--- src/rtl/note_player.sv ---
// Note playback stage: square-wave buzzer drive per accepted note, then a fixed silent gap.
// Optional macro NOTE_PLAYER_VOLUME_EN adds a 2-bit PWM volume input (note_vol).
module note_player #(
  parameter int unsigned PERIOD_W   = 17,
  parameter int unsigned DUR_W      = 26,
  parameter int unsigned GAP_CYCLES = 500000,
  parameter logic        BUZZ_IDLE  = 1'b1
) (
  input  logic                clk,
  input  logic                rb,
  input  logic                note_valid,
  output logic                note_ready,
  input  logic [PERIOD_W-1:0] note_period,
  input  logic [DUR_W-1:0]    note_dur,
  input  logic                note_rest,
`ifdef NOTE_PLAYER_VOLUME_EN
  input  logic [1:0]          note_vol,
`endif
  output logic                buzzer,
  output logic                busy,
  output logic                note_done
);

  localparam int unsigned    GAP_W    = (GAP_CYCLES > 2) ? $clog2(GAP_CYCLES) : 1;
  localparam logic [GAP_W-1:0] GAP_LAST = GAP_W'(GAP_CYCLES - 1);

  typedef enum logic [1:0] {StIdle, StTone, StGap} state_e;

  state_e              r_state, w_state_next;
  logic [PERIOD_W-1:0] r_period, w_period_next;
  logic [DUR_W-1:0]    r_dur, w_dur_next;
  logic                r_rest, w_rest_next;
  logic [DUR_W-1:0]    r_beat, w_beat_next;
  logic [PERIOD_W-1:0] r_tone, w_tone_next;
  logic [GAP_W-1:0]    r_gap, w_gap_next;
  logic                r_buzz, w_buzz_next;
  logic                r_done, w_done_next;
  logic                w_accept;
`ifdef NOTE_PLAYER_VOLUME_EN
  logic [1:0]          r_vol, w_vol_next;
  logic [1:0]          r_pwm, w_pwm_next;
`endif

  assign w_accept = note_valid && (r_state == StIdle);

  always_comb begin
    w_state_next  = r_state;
    w_period_next = r_period;
    w_dur_next    = r_dur;
    w_rest_next   = r_rest;
    w_beat_next   = r_beat;
    w_tone_next   = r_tone;
    w_gap_next    = r_gap;
    w_buzz_next   = r_buzz;
    w_done_next   = 1'b0;
`ifdef NOTE_PLAYER_VOLUME_EN
    w_vol_next    = r_vol;
    w_pwm_next    = w_accept ? 2'd0 : r_pwm + 2'd1;
    if (w_accept) w_vol_next = note_vol;
`endif
    unique case (r_state)
      StIdle: begin
        if (w_accept) begin
          w_period_next = note_period;
          w_dur_next    = note_dur;
          w_rest_next   = note_rest | (note_period == '0);
          w_beat_next   = '0;
          w_tone_next   = '0;
          w_buzz_next   = BUZZ_IDLE;
          if (note_dur == '0) w_done_next  = 1'b1;
          else                w_state_next = StTone;
        end
      end
      StTone: begin
        w_beat_next = r_beat + DUR_W'(1);
        if (!r_rest) begin
          if (r_tone == r_period - PERIOD_W'(1)) begin
            w_tone_next = '0;
            w_buzz_next = ~r_buzz;
          end else begin
            w_tone_next = r_tone + PERIOD_W'(1);
          end
        end
        // End of note overrides any toggle landing on the same edge.
        if (r_beat == r_dur - DUR_W'(1)) begin
          w_buzz_next = BUZZ_IDLE;
          w_gap_next  = '0;
          if (GAP_CYCLES == 0) begin
            w_state_next = StIdle;
            w_done_next  = 1'b1;
          end else begin
            w_state_next = StGap;
          end
        end
      end
      StGap: begin
        if (r_gap == GAP_LAST) begin
          w_state_next = StIdle;
          w_done_next  = 1'b1;
        end else begin
          w_gap_next = r_gap + GAP_W'(1);
        end
      end
      default: w_state_next = StIdle;
    endcase
  end

  always_ff @(posedge clk or posedge rb) begin
    if (rb) begin
      r_state  <= StIdle;
      r_period <= '0;
      r_dur    <= '0;
      r_rest   <= 1'b0;
      r_beat   <= '0;
      r_tone   <= '0;
      r_gap    <= '0;
      r_buzz   <= BUZZ_IDLE;
      r_done   <= 1'b0;
`ifdef NOTE_PLAYER_VOLUME_EN
      r_vol    <= '0;
      r_pwm    <= '0;
`endif
    end else begin
      r_state  <= w_state_next;
      r_period <= w_period_next;
      r_dur    <= w_dur_next;
      r_rest   <= w_rest_next;
      r_beat   <= w_beat_next;
      r_tone   <= w_tone_next;
      r_gap    <= w_gap_next;
      r_buzz   <= w_buzz_next;
      r_done   <= w_done_next;
`ifdef NOTE_PLAYER_VOLUME_EN
      r_vol    <= w_vol_next;
      r_pwm    <= w_pwm_next;
`endif
    end
  end

  assign note_ready = (r_state == StIdle);
  assign busy       = (r_state != StIdle);
  assign note_done  = r_done;

`ifdef NOTE_PLAYER_VOLUME_EN
  // Active phase is gated by PWM; the internal square-wave phase keeps running.
  assign buzzer = ((r_state == StTone) && (r_buzz != BUZZ_IDLE) && (r_pwm > r_vol)) ?
                  BUZZ_IDLE : r_buzz;
`else
  assign buzzer = r_buzz;
`endif

endmodule

--- config.mk ---
export PLATFORM = ihp-sg13g2
export DESIGN_NAME = note_player
export DESIGN_NICKNAME = d
export VERILOG_FILES = /design/src/rtl/note_player.sv
export SDC_FILE = /design/constraint.sdc
export NUM_CORES = 1
export LEC_CHECK = 0
export BUFFER_PORTS_ARGS = -buffer_cell sg13g2_buf_2
export CAP_MARGIN = 20
export CORE_ASPECT_RATIO = 0.8
export CORE_MARGIN = 20
export CORE_UTILIZATION = 50
export DETAILED_ROUTE_END_ITERATION = 7
export PLACE_DENSITY = 0.82
export SYNTH_ARGS = -nofsm -noshare
export SYNTH_HDL_FRONTEND = slang
export SYNTH_SLANG_ARGS = --single-unit
--- constraint.sdc ---
create_clock -name clk -period 2.8 [get_ports clk]
set_input_delay 0.28 -clock clk [delete_from_list [all_inputs] [get_ports clk]]
set_output_delay 0.28 -clock clk [all_outputs]
set_load 0.005 [all_outputs]
; ---- Yosys cells after proc, flatten, opt, wreduce, memory -nomap -nowiden
; Cells that the tools add are included.
[classes]
addsub = 5
multipliers = 0
div_mod_pow = 0
n_lt_le_gt_ge = 0
eq_ne = 13
shift = 0
mux = 23
bitwise = 2
n_reduce_logical = 13
[ops]
columns = op, n
row1 = 26-bit case mux with 2 select lines, 1
row2 = 17-bit two-way mux, 3
row3 = 19-bit two-way mux, 2
row4 = 19-bit case mux with 2 select lines, 1
row5 = 17-bit case mux with 2 select lines, 1
row6 = 26-bit by 1-bit adder with 26-bit output (second input constant), 1
row7 = 26-bit == test, 1
row8 = 26-bit zero test, 1
row9 = 26-bit two-way mux, 1
row10 = 26-bit by 1-bit subtractor with 26-bit output (second input constant), 1
row11 = 19-bit by 1-bit adder with 19-bit output (second input constant), 1
row12 = 19-bit == test (second input constant), 1
row13 = 17-bit by 1-bit adder with 17-bit output (second input constant), 1
row14 = 17-bit == test, 1
row15 = 17-bit zero test, 1
row16 = 17-bit by 1-bit subtractor with 17-bit output (second input constant), 1
row17 = 2-bit inequality test (second input constant), 5
row18 = 2-bit two-way mux, 4
row19 = 4-bit AND reduction, 2
row20 = 1-bit two-way mux, 7
row21 = 3-bit inequality test (second input constant), 2
row22 = 2-bit case mux with 3 select lines, 1
row23 = 3-bit AND reduction, 2
row24 = 2-bit nonzero test, 3
row25 = 9 further kinds, 11
[totals]
register_bits = 110
latchBits = 0
mem_bits_rw = 0
romBits = 0
inputBits = 47
elab_cells = 65
n_memories = 0

; ---- Longest topological paths before layout
; Gate-level depths: netlist of the first run.
[logic_depth]
ltp_word = 6
mapped_depth = 11
ltp_nobuf = 8

; ---- Least setup slack after synthesis of the first run
; No wires, ideal clock.
[synth_timing]
kind = flip-flop to flip-flop
startpoint = reg r_dur[1]
endpoint = reg r_gap[6]
setup_time_ns = 0.119
t_arrival_ns = 1.768
required_time_ns = 2.681
setup_slack_ns = 0.913
stages_incl_launch_ff = 11
synth_period_minus_slack_ns = 1.887
path_cell_list = dfrbpq_1 > nor4_2 > nand4_1 > nor3_1 > mux2_1 > nor4_2 > nand4_1 > buf_4 > and2_2 > buf_8 > a21o_1
[synth_via]
elab_chain_len = 4
[synth_rtl]
columns = element, line
row1 = start: declaration, 31  ; logic [DUR_W-1:0] r_dur, w_dur_next;
row2 = start signal: assignment, 126  ; r_dur <= w_dur_next;
row3 = 26-bit by 1-bit subtractor with 26-bit output, 85  ; if (r_beat == r_dur - DUR_W'(1)) begin
row4 = 26-bit == test, 85
row5 = 2-bit inequality test (no source line), n/a
row6 = 3-bit AND reduction (no source line), n/a
row7 = end signal: assignment, 130  ; r_gap <= w_gap_next;
row8 = end: declaration, 35  ; logic [GAP_W-1:0] r_gap, w_gap_next;
; Every way passes these cells.
; A chain may end at the register's enable or synchronous reset.

; ---- Worst setup path in the final report of the first run
[layout_timing]
startpoint = reg r_dur[9]
endpoint = reg r_gap[0]
; The elaborated chain is that of the path after synthesis.

==> summary.md, run 1 <==
The flow ran to the end, but the final reports show violations. The checks that failed: max-fanout violations. The run gives 805 as the number of cells in the finished layout apart from fillers.

The origin of the worst setup path is r_dur[9]$_DFFE_PP0P_. The post-route setup TNS was 0 ns. The source-to-sink clock delay at the later pin of the worst-skew pair was 0.29 ns.

TritonCTS built the clock tree. During placement, the flow inserted port buffers numbering 50. Among all cell types in the netlist, the one instantiated most often is sg13g2_dfrbpq_1.

The region available for standard cell placement spans 0.0228 mm2. The headroom to the max-slew limit was 0.834; the remaining design rule violation count was 0. The tree built by TritonCTS fans out to 110 sinks. The routed layout has 5336 vias.

The number of nets in the synthesized netlist is 783. The fraction of synthesized cell area taken by the top area cell type works out to 0.452. The filler cells instantiated in the layout total 1193. After synthesis, the largest family of logic cells by area is simple AND/OR/NAND/NOR gates. In this run the worst path has a maximum fanout of 8.

In the routed layout, each cell is associated on average with a via count of 6.63. The run gives 0 as the number of endpoints with negative hold slack in the final report. The largest stage delay on the critical path was 0.36 ns. For this run, the leading register cell type out of synthesis is sg13g2_dfrbpq_1.

The multiplexer fraction of the synthesized cell area works out to 0.0777. Data on the critical path is required at its endpoint by 2.97 ns. The tools report the kind of start point of the critical path as a register. Row count: 35. Summed over all cells, the static leakage comes to 0.680 uW. The average instance in the mapped netlist occupies 16.2 um2.

The power per cell area is 389 mW/mm2, and the post-route core utilization is 0.576. In this run the number of cells on the critical path is 9. In this run the remaining antenna-violating nets after routing total 0. Yosys attributes the largest share of cell area to sg13g2_dfrbpq_1 (45%), sg13g2_mux2_1 (7.6%), sg13g2_xnor2_1 (4.5%). In this run the count of I/O pins placed on the die edge is 51. The number of different library cells used by synthesis comes to 34. The Metal2 layer usage reported by global route is 0.179, and the maximum achievable frequency is 0.423 GHz. The cell with the largest stage delay on the worst path is sg13g2_nand4_1. The detailed router finished its first iteration with 243 violations. Final count of negative-setup-slack endpoints: 0. Initial antenna violation count: 0. Switching portion of total power: 0.225.

The fraction of layout instances using a drive strength above 1 is 0.102. Setup repair after global routing left no endpoint under its margin. Fraction of power consumed by combinational cells: 0.184.

Counting cells, the worst reg-to-reg path comes to 9. Across the VDD grid, the largest voltage drop is 5.54 mV. The die is 213 um wide. The number of gates resized after CTS was 0. Max-fanout violation count: 1. Wire segments on Metal3 add up to 9.53 mm in the final route. The detailed router put a total of 10.7 mm of wire on Metal2. Busiest layer in global routing: Metal2.

The number of placed instances, taps included, is 786. In this run the power spent charging and discharging nets is 1150 uW. The logs give 0.252 for the portion of total power attributed to the clock network and 0.0749 for the combined global-route utilization of all metal layers. The number of setup buffers added after CTS was 0. Detailed routing placed a total of 795 um of wire on Metal4. The slew of the pin with the lowest slew margin is 0.416 ns, and the average routed wire per standard cell is 26.1 um. The post-synthesis cell type with the largest combined area was sg13g2_dfrbpq_1. The sequential share of power is 0.563, and the number of warnings printed during yosys synthesis is 1.

The category of the critical setup timing path is register to register. The first global-routing pass estimated 33.6 mm of wire. The cell family contributing the most delay on the critical path is simple AND/OR/NAND/NOR gates. The HPWL after detailed placement was 15.9 mm.

The cell sitting at the root of the clock tree is a sg13g2_buf_8. The tool flagged a number of max-cap violations equal to 0. The effective utilization at floorplan was 0.523.

The basic-gate share of the synthesized area counting and, or, nand and nor cells was 0.263. The tightest min-delay check is of the input pin to register type. For the number of max-slew violations in the final report, the log shows 0. The area fraction in compound gates after synthesis is 0.0917, and the final global-route overflow total is 0.

The area growth from synthesis to layout is 9.97%. Entering global routing, the biggest net connects 17 pins. At the end of the flow, the number of nets in the layout was 852. Cell area after technology mapping: 0.0119 mm2. The clock period minus worst slack came out at 2.36 ns.

Via count of the first global-routing pass: 5438. Sequential area share after synthesis: 0.452. The critical path goes through nor4_2 -> nand4_1 -> nor3_1 -> mux2_1 -> nor4_2 -> nand4_1 -> and2_2 -> buf_1 -> mux2_1. In the synthesized netlist, the cells that appear most often are sg13g2_dfrbpq_1 (110), sg13g2_o21ai_1 (55), sg13g2_mux2_1 (50), sg13g2_nand2_1 (49), sg13g2_nor2_1 (47). The XOR/XNOR share of the synthesized area is 0.0730. The clock transition at the registers of the reported paths was 0.03 ns; the area of the die was 0.0379 mm2. The largest clock skew in the final design is 0.00377 ns, and the final cycle utilization of the critical path is 0.844. In this run the number of H-tree levels came out at 4.

From bottom edge to top edge, the die measures 178 um. The startpoint identified for the worst register-to-register timing path is r_dur[9]$_DFFE_PP0P_. The final antenna diode count came out at 0. The first detailed-routing pass ran for 4 iterations. The placer's final routability congestion estimate is 0.491, and the well tap count is 0.

The routed design has 21.0 mm of wire. STA puts the critical path data arrival time at 2.54 ns. Total power for the finished layout comes to 5110 uW.

The reg-to-reg critical path endpoint was r_gap[0]$_DFFE_PP0P_. The setup check on the worst reg-to-reg path leaves a slack of 0.44 ns. The run gives 0.126 as the global routing Metal3 resource utilization. The internal power summed over all cells came out at 3960 uW. STA classifies the critical path endpoint as a register. After clock tree synthesis, the flow added hold-fix buffers numbering 0. In this run, synthesis produced a sequential element count of 110. Buffers inserted during clock tree synthesis total 17. In the synthesized netlist, the number of instances is 736.

The critical path ends at r_gap[0]$_DFFE_PP0P_. Counting along the longest clock path gives a buffer depth of 2. The buffers plus inverters on the worst setup path works out to 1. The tools report the routing usage on Metal4 as 0.000120.
==> worst register-to-register path, stage by stage, from the launching register on <==
cell and delay [ns]:
sg13g2_dfrbpq_1 0.22, sg13g2_nor4_2 0.29, sg13g2_nand4_1 0.36, sg13g2_nor3_1 0.20, sg13g2_mux2_1 0.21, sg13g2_nor4_2 0.18
sg13g2_nand4_1 0.30, sg13g2_and2_2 0.19, sg13g2_buf_1 0.15, sg13g2_mux2_1 0.15
==> through the flow <==
stage               instance area, um2  hold WS, ns  setup WS [ns]
finish                           13100        0.156          0.436
CTS                              13100        0.136          0.459
global placement                 12400        0.295          0.663
floorplan                        11900        0.280          0.424
detailed placement               12400        0.307          0.583
global route                     13100        0.152          0.268
==> layout by cell type, fill, tap and decap left out, drive strengths merged <==
| cell type | Yosys | layout |
|---|---|---|
| a21o | 18 | 18 |
| a21oi | 23 | 23 |
| a221oi | 3 | 3 |
| a22oi | 10 | 10 |
| and2 | 26 | 26 |
| and3 | 4 | 4 |
| and4 | 8 | 8 |
| buf | 46 | 113 |
| dfrbpq | 110 | 110 |
| inv | 28 | 30 |
| mux2 | 51 | 51 |
| nand2 | 49 | 49 |
| nand2b | 26 | 26 |
| nand3 | 39 | 39 |
| nand3b | 7 | 7 |
| nand4 | 28 | 28 |
| nor2 | 47 | 47 |
| nor2b | 23 | 23 |
| nor3 | 33 | 33 |
| nor4 | 31 | 31 |
| o21ai | 55 | 55 |
| or2 | 5 | 5 |
| or3 | 5 | 5 |
| or4 | 1 | 1 |
| xnor2 | 37 | 37 |
| xor2 | 23 | 23 |
==> worst min-delay path by stage <==
stage                           from               endpoint  slack [ns]  depth (start not counted)
6_report                 note_dur[4]   r_dur[4]$_DFFE_PP0P_        0.16                          3
3_5_place_dp   r_gap[12]$_DFFE_PP0P_  r_gap[12]$_DFFE_PP0P_        0.31                          1
2_1_floorplan     buzzer$_DFFE_PP1P_     buzzer$_DFFE_PP1P_        0.28                          2
5_1_grt                  note_dur[4]   r_dur[4]$_DFFE_PP0P_        0.15                          3
4_1_cts                  note_dur[4]   r_dur[4]$_DFFE_PP0P_        0.14                          3
3_3_place_gp      buzzer$_DFFE_PP1P_     buzzer$_DFFE_PP1P_        0.29                          2
==> sequential cells by signal (all words and copies together), names as in the netlist <==
signal and flops:
r_beat 26, r_dur 26, r_gap 19, r_period 17
r_tone 17, r_state 2, buzzer 1, note_done 1
r_rest 1
==> layer usage <==
layer,vias to the layer above,share of wire
Metal5,-,0.0014
Metal4,3,0.038
Metal3,141,0.45
Metal2,2390,0.51
Metal1,2802,-
==> layout make-up <==
type	instances	area, um2	share of cell area
multi-input cells	552	6030	0.459
inverters	28	152	0.0116
clock inverters	2	10.9	0.000830
flip-flops and latches	110	5390	0.411
clock buffers	17	749	0.0571
repair buffers	96	793	0.0604
==> kinds of logic after synthesis <==
group | count (synthesis)
flip-flops | 110
XOR/XNOR | 60
buffers and inverters | 74
multiplexers | 51
AO/OA/AOI/OAI | 109
AND/OR/NAND/NOR | 332
==> power by group through the flow <==
stage               Combinational [uW]  Clock [uW]  Sequential (uW)
global route                      1030        1360             2920
finish                             942        1290             2880
detailed placement                 916           0             2890
global placement                   893           0             2880
floorplan                          799           0             2780
CTS                                934        1310             2870
(Power assumes the default switching activity.)
==> run 2, diff against run 1 <==
==> constraint.sdc (replaced) <==
create_clock -name clk -period 2.2 [get_ports clk]
set_input_delay 0.22 -clock clk [delete_from_list [all_inputs] [get_ports clk]]
set_output_delay 0.22 -clock clk [all_outputs]
set_load 0.005 [all_outputs]
==> run 2 against run 1 <==
The run still ends with max-fanout violations unresolved; clock-buffer cell count unchanged; design area up 1.1%; cell count grew 2.1%; sequential share of layout area shrank 0.44 points; total power up 28%; combinational power grew 30%; core utilization rose by 0.62 points; maximum frequency is 16% higher; global-route usage increased by 0.18 points; clock power increased by 28%; clock skew up 0.0032 ns; sequential cell count did not move; critical endpoint unchanged; highest routed layer unchanged.
==> summary.md, run 2 (synthesized netlist as in run 1, its figures left out) <==
The final cycle utilization of the critical path is 0.927. In this run the worst path has a maximum fanout of 7. Counting the buffers created by CTS gives 17. Average routed wire per standard cell: 26.1 um. The fraction of power consumed by combinational cells is 0.187.

In this run the remaining antenna-violating nets after routing total 0. For this design the ratio of total power to cell area is 492 mW/mm2. The run gives 5525 as the via count of the first global-routing pass. For this block, the initial DRC count from the detailed router was 309. Row generation in the floorplan step produced 35 rows. The logs give 0 ns for the post-route setup TNS and 2.38 ns for the worst path required time.

The wire-length estimate of the detail-placed layout is 16.7 mm. In this run the power spent charging and discharging nets is 1470 uW. The number of max-slew violations in the final report came out at 0.

For the placer's final routability congestion estimate, the log shows 0.491. The tools report the final antenna diode count as 0. The min-delay analysis places its worst path in the category input pin to register. The largest registers in the layout are r_beat: 26 flops, r_dur: 26 flops, r_gap: 19 flops. The run gives 2.22 ns as the arrival time at the worst endpoint. The well tap count is 0. The portion of total power attributed to the clock network was 0.252; the post-placement setup slack was 0.0511 ns. The run finished, with violations left. The tool flagged a number of max-cap violations equal to 0.

The source-to-sink clock delay at the later pin of the worst-skew pair is 0.30 ns, and the die extent in x is 213 um. The logs give 21.4 mm for the detailed-route wire length and 0.0768 for the combined global-route utilization of all metal layers. Across the VDD grid, the largest voltage drop is 7.72 mV.

The routed layout has 5376 vias. For this design the static power due to leakage is 0.677 uW. The final reports fail on max-fanout violations. The max-fanout violation count is 1, and the placeable core area is 0.0228 mm2.

The area added between synthesis and finish works out to 11.2%. In the layout the commonest cells are sg13g2_dfrbpq_1 (110), sg13g2_buf_2 (58), sg13g2_o21ai_1 (55), sg13g2_buf_1 (54), sg13g2_mux2_1 (50). The logs give 34.1 mm for the global-route wire length before repair and 51 for the number of ports placed on the die boundary. From bottom edge to top edge, the die measures 178 um.

The logs give 5050 uW for the internal power summed over all cells and 0 for the number of buffers inserted by hold repair at cts. Leaving out fill and tap cells, the most frequent cell in the layout is sg13g2_dfrbpq_1. Final count of negative-setup-slack endpoints: 0. For the pin with the worst max-slew slack, the measured transition is 0.416 ns. The maximum achievable frequency is 0.491 GHz, and the initial antenna violation count is 0. The switching portion of total power works out to 0.226.

The critical path is of the register to register type. The first detailed-routing pass ran for 4 iterations. The area of the die is 0.0379 mm2, and the final global-route overflow total is 0. The run gives 0.523 as the effective utilization at floorplan. The count of buffers added on input and output ports is 50. The number of sinks handled by clock tree synthesis came out at 110. Clock-pin slew was measured on the worst setup and hold paths at 0.03 ns.

The run gives 0.161 ns as the slack of the critical path. The fraction of layout instances using a drive strength above 1 was 0.108; the final net count was 869. The number of endpoints with negative hold slack in the final report is 0, and the pin count of the biggest net entering global routing is 17. The sequential share of power is 0.561. CTS placed an instance of sg13g2_buf_8 at the clock tree root. Setup repair after global routing left no endpoint under its margin.

Across the routed clock network, the largest skew measured is 0.00698 ns. The kind of start point of the critical path was a register. After detailed routing, the number of remaining DRC violations is 0. The clock period minus worst slack is 2.04 ns, and the maximum clock insertion buffer count is 2.

The headroom to the max-slew limit came out at 0.834. STA classifies the critical path endpoint as a register. Dividing the detail-routed via count by the number of cells gives 6.54.

The level count of the clock H-tree is 4. TritonCTS built the clock tree.
## run 2: cell types whose count changed in the layout (fill, tap and decap cells not counted), sizes merged
cell | previous run | this run
buf | 113 | 130
## run 2: layout make-up
type	count	area, um2
Timing Repair Buffer	113	933
Clock buffer	17	749
Sequential cell	110	5390
Clock inverter	2	10.9
Fill cell	1170	9530
Inverter	28	154
Multi-Input combinational cell	552	6030
## run 2: layer usage
| metal | wire (um) | global-route usage |
|---|---|---|
| Metal2 | 11100 | 0.187 |
| Metal3 | 9730 | 0.126 |
| Metal4 | 556 | 0.00108 |
| Metal5 | 5 | 0 |
## run 2: critical path: stages, from the launching register on
cell	delay, ns
sg13g2_dfrbpq_1	0.22
sg13g2_nor4_2	0.14
sg13g2_buf_2	0.13
sg13g2_buf_1	0.08
sg13g2_nand4_1	0.15
sg13g2_buf_2	0.14
sg13g2_nor3_1	0.12
sg13g2_xnor2_1	0.11
sg13g2_nor4_2	0.18
sg13g2_nand4_1	0.14
sg13g2_buf_2	0.12
sg13g2_and2_2	0.15
sg13g2_buf_1	0.12
sg13g2_mux2_1	0.12
## run 2: worst paths after layout
check	cells after the start	slack, ns	from	to
worst max-delay path	13	0.16	r_dur[1]$_DFFE_PP0P_	r_gap[0]$_DFFE_PP0P_
worst min-delay path	3	0.1	note_dur[9]	r_dur[9]$_DFFE_PP0P_
worst max register to register	13	0.16	r_dur[1]$_DFFE_PP0P_	r_gap[0]$_DFFE_PP0P_
worst min register to register	2	0.31	buzzer$_DFFE_PP1P_	buzzer$_DFFE_PP1P_
max in group asynchronous	5	1.34	rb	r_tone[11]$_DFFE_PP0P_
min in group asynchronous	2	0.20	rb	r_period[2]$_DFFE_PP0P_
## run 2: timing repair
action	4_1_cts	5_1_grt
gates resized for setup	0	2
setup endpoints to repair	0	21
setup buffers	0	6
## run 2: power by group through the flow
| stage | Clock [uW] | Sequential, uW | Combinational, uW |
|---|---|---|---|
| 2_1_floorplan | 0 | 3530 | 1020 |
| 3_3_place_gp | 0 | 3670 | 1150 |
| 3_5_place_dp | 0 | 3680 | 1190 |
| 4_1_cts | 1670 | 3660 | 1210 |
| 5_1_grt | 1740 | 3710 | 1350 |
| 6_report | 1650 | 3660 | 1220 |
## run 2: metrics by stage
stage | instances | power, uW | area [um2] | hold WS [ns] | util
5_1_grt | 822 | 6790 | 13300 | 0.0803 | 0.582
6_report | 822 | 6530 | 13300 | 0.0966 | 0.582
2_1_floorplan | 736 | 4540 | 11900 | 0.280 | -
3_5_place_dp | 797 | 4880 | 12500 | 0.311 | 0.546
4_1_cts | 816 | 6530 | 13200 | 0.0763 | 0.580
3_3_place_gp | 797 | 4820 | 12500 | 0.296 | 0.546
==> run 3, diff against run 2 <==
--- a/config.mk
+++ b/config.mk
@@ -11,7 +11,8 @@
 export CORE_MARGIN = 20
 export CORE_UTILIZATION = 50
 export DETAILED_ROUTE_END_ITERATION = 7
-export PLACE_DENSITY = 0.82
+export PLACE_DENSITY = 0.68
+export SKIP_CTS_REPAIR_TIMING = 1
 export SYNTH_ARGS = -nofsm -noshare
 export SYNTH_HDL_FRONTEND = slang
 export SYNTH_SLANG_ARGS = --single-unit
==> run 3 against run 2 <==
The run still ends with max-fanout violations unresolved; critical path type unchanged; critical endpoint is now r_gap[7]$_DFFE_PP0P_; hold slack worse by 0.0075 ns; highest routed layer unchanged; clock skew down 0.0021 ns; cell count is 0.97% lower.
==> summary.md, run 3 (synthesized netlist as in run 1, its figures left out) <==
The flow ran to the end, but the final reports show violations. The final reports fail on max-fanout violations. The run gives 861 as the final net count. The number of antenna diodes in the final layout is 0. For the sequential share of power, the log shows 0.563. The portion of total power attributed to the clock network is 0.253, and the antenna violation net count after detailed routing is 0. The maximum clock insertion buffer count is 2. The tools report the worst path required time as 2.38 ns. The first detailed-routing pass ran for 5 iterations. The number of sinks handled by clock tree synthesis came out at 110. For the final non-filler cell area, the log shows 0.0132 mm2. Power spread over the standard cell area amounts to 495 mW/mm2. Family with the most delay on the worst path: simple AND/OR/NAND/NOR gates. For this design the top-level I/O count stands at 51. The worst setup path is captured at a register.

The fraction of layout instances using a drive strength above 1 was 0.101. For the initial antenna violation count, the log shows 0. After detailed routing, the number of vias per cell comes to 6.86. Power comes to 6530 uW. The critical path contains buffers and inverters numbering 2 combined. For this run, the top clock speed supported by timing is 0.478 GHz. The number of endpoints with negative hold slack in the final report was 0; the row count was 35. The net switching power is 1480 uW, and the area of the die is 0.0379 mm2. The run gives 350 as the iteration-0 DRC count of the detailed router. The largest registers in the layout are r_beat: 26 flops, r_dur: 26 flops, r_gap: 19 flops.

The signal on the critical path passes through nor4_2 -> buf_1 -> nand4_1 -> nor4_1 -> a221oi_1 -> nor4_2 -> nand4_1 -> and2_2 -> buf_1 -> a21o_1. The largest fanout on the critical path is 6. The slew of the pin with the lowest slew margin is 0.350 ns, and the well tap count is 0.

The tightest hold path in the finished design has a slack of 0.0891 ns. Wires add up to 22.5 mm. The worst ir drop on vdd was 8.05 mV. The placeable core area is 0.0228 mm2, and the pin count of the biggest net entering global routing is 17. Final cycle utilization of the critical path: 0.951. The area added between synthesis and finish works out to 10.5%. The total instance count after detailed placement is 793. For the fraction of power consumed by combinational cells, the log shows 0.185. For the via count of the first global-routing pass, the log shows 5610. Level count of the clock H-tree: 4.

The count of port buffers added during placement was 50; the largest stage delay on the critical path was 0.26 ns. Buffer type at the clock tree root: sg13g2_buf_8. The global-route wire length before repair came out at 36.0 mm. The number of max-slew violations in the final report was 0; the die extent in x was 213 um. STA classifies the critical path startpoint as a register. The top cell types in the final layout, fill and taps aside, are sg13g2_dfrbpq_1 (110), sg13g2_o21ai_1 (55), sg13g2_buf_1 (53), sg13g2_buf_2 (52), sg13g2_mux2_1 (50). Once detailed placement completed, the half-perimeter wirelength came to 17.7 mm. The worst min-delay path category is input pin to register. TritonCTS built the clock tree.

The y dimension of the die came out at 178 um. Cell with the largest stage delay on the worst path: sg13g2_nand4_1. The logs give 1 for the max-fanout violation count and 0.30 ns for the source-to-sink clock delay at the later pin of the worst-skew pair.

For the largest clock skew in the final design, the log shows 0.00483 ns. The logs give 0 for the final global-route overflow total and 0.579 for the post-route core utilization. TritonCTS created 17 clock buffers. The switching portion of total power was 0.227. Most common cell after layout, fill and taps aside: sg13g2_dfrbpq_1. The combined global-route utilization of all metal layers is 0.0810, and the clock period minus worst slack is 2.09 ns. The reported leakage power was 0.672 uW. The number of vias in the routed layout was 5587. The effective utilization at floorplan is 0.523.

In the routed design, unresolved DRC markers number 0. Clock-pin slew was measured on the worst setup and hold paths at 0.03 ns. Setup violations remaining at the end of the flow were counted as 0.

The run gives 0.0124 mm2 as the standard cell area after detailed placement. The worst setup path is of the register to register kind. The arrival time at the worst endpoint is 2.27 ns, and the average routed wire per standard cell is 27.6 um. The logs give 5040 uW for the internal power summed over all cells and 0.511 for the placer's final routability congestion estimate. Max-cap violations in this run came to 0.

The logs give 814 for the number of cells in the finished layout apart from fillers and 0.861 for the headroom to the max-slew limit.
-- run 3: changes by cell type in the layout (fill, tap and decap cells not counted), sizes merged --
cell,previous run,this run
buf,130,122
-- run 3: area by class of cell --
type	count	area (um2)
inverter	28	154
multi-input combinational	552	6030
clock buffer	17	749
clock inverter	2	10.9
timing repair buffer	105	856
fill	1211	9610
sequential	110	5390
-- run 3: power groups by stage --
stage	Clock (uW)	Combinational, uW	Sequential [uW]
final	1650	1200	3670
after floorplan	0	1020	3530
after global placement	0	1130	3670
after CTS	1670	1190	3680
after detailed placement	0	1180	3700
after global routing	1740	1320	3730
-- run 3: layer usage --
metal | up-vias | GRT usage | wire, um
Metal1 | 2832 | - | -
Metal2 | 2604 | 0.206 | 11600
Metal3 | 149 | 0.128 | 10100
Metal4 | 2 | 0.000478 | 738
Metal5 | - | 0 | 27
-- run 3: metrics by stage --
| step | setup slack (ns) | TNS, ns |
|---|---|---|
| after floorplan | 0.313 | 0 |
| after global placement | 0.183 | 0 |
| after detailed placement | 0.122 | 0 |
| after CTS | 0.0966 | 0 |
| after global routing | -0.00483 | -0.0106 |
| final | 0.108 | 0 |
-- run 3: path summary, 6_finish.rpt --
check | start | depth (start not counted) | slack, ns | to
setup / recovery | r_dur[2]$_DFFE_PP0P_ | 10 | 0.11 | r_gap[7]$_DFFE_PP0P_
setup reg to reg | r_dur[2]$_DFFE_PP0P_ | 10 | 0.11 | r_gap[7]$_DFFE_PP0P_
min in group asynchronous | rb | 2 | 0.19 | r_period[6]$_DFFE_PP0P_
hold reg to reg | r_gap[12]$_DFFE_PP0P_ | 1 | 0.31 | r_gap[12]$_DFFE_PP0P_
hold / removal | note_period[3] | 3 | 0.09 | r_period[3]$_DFFE_PP0P_
max in group asynchronous | rb | 5 | 1.38 | r_beat[2]$_DFFE_PP0P_
-- run 3: worst register-to-register path, delay by kind of cell, from the launching register on --
family	cells	stage delay [ns]
AO/OA/AOI/OAI	2	0.23
buffers and inverters	2	0.27
flip-flops	1	0.23
AND/OR/NAND/NOR	6	1.24
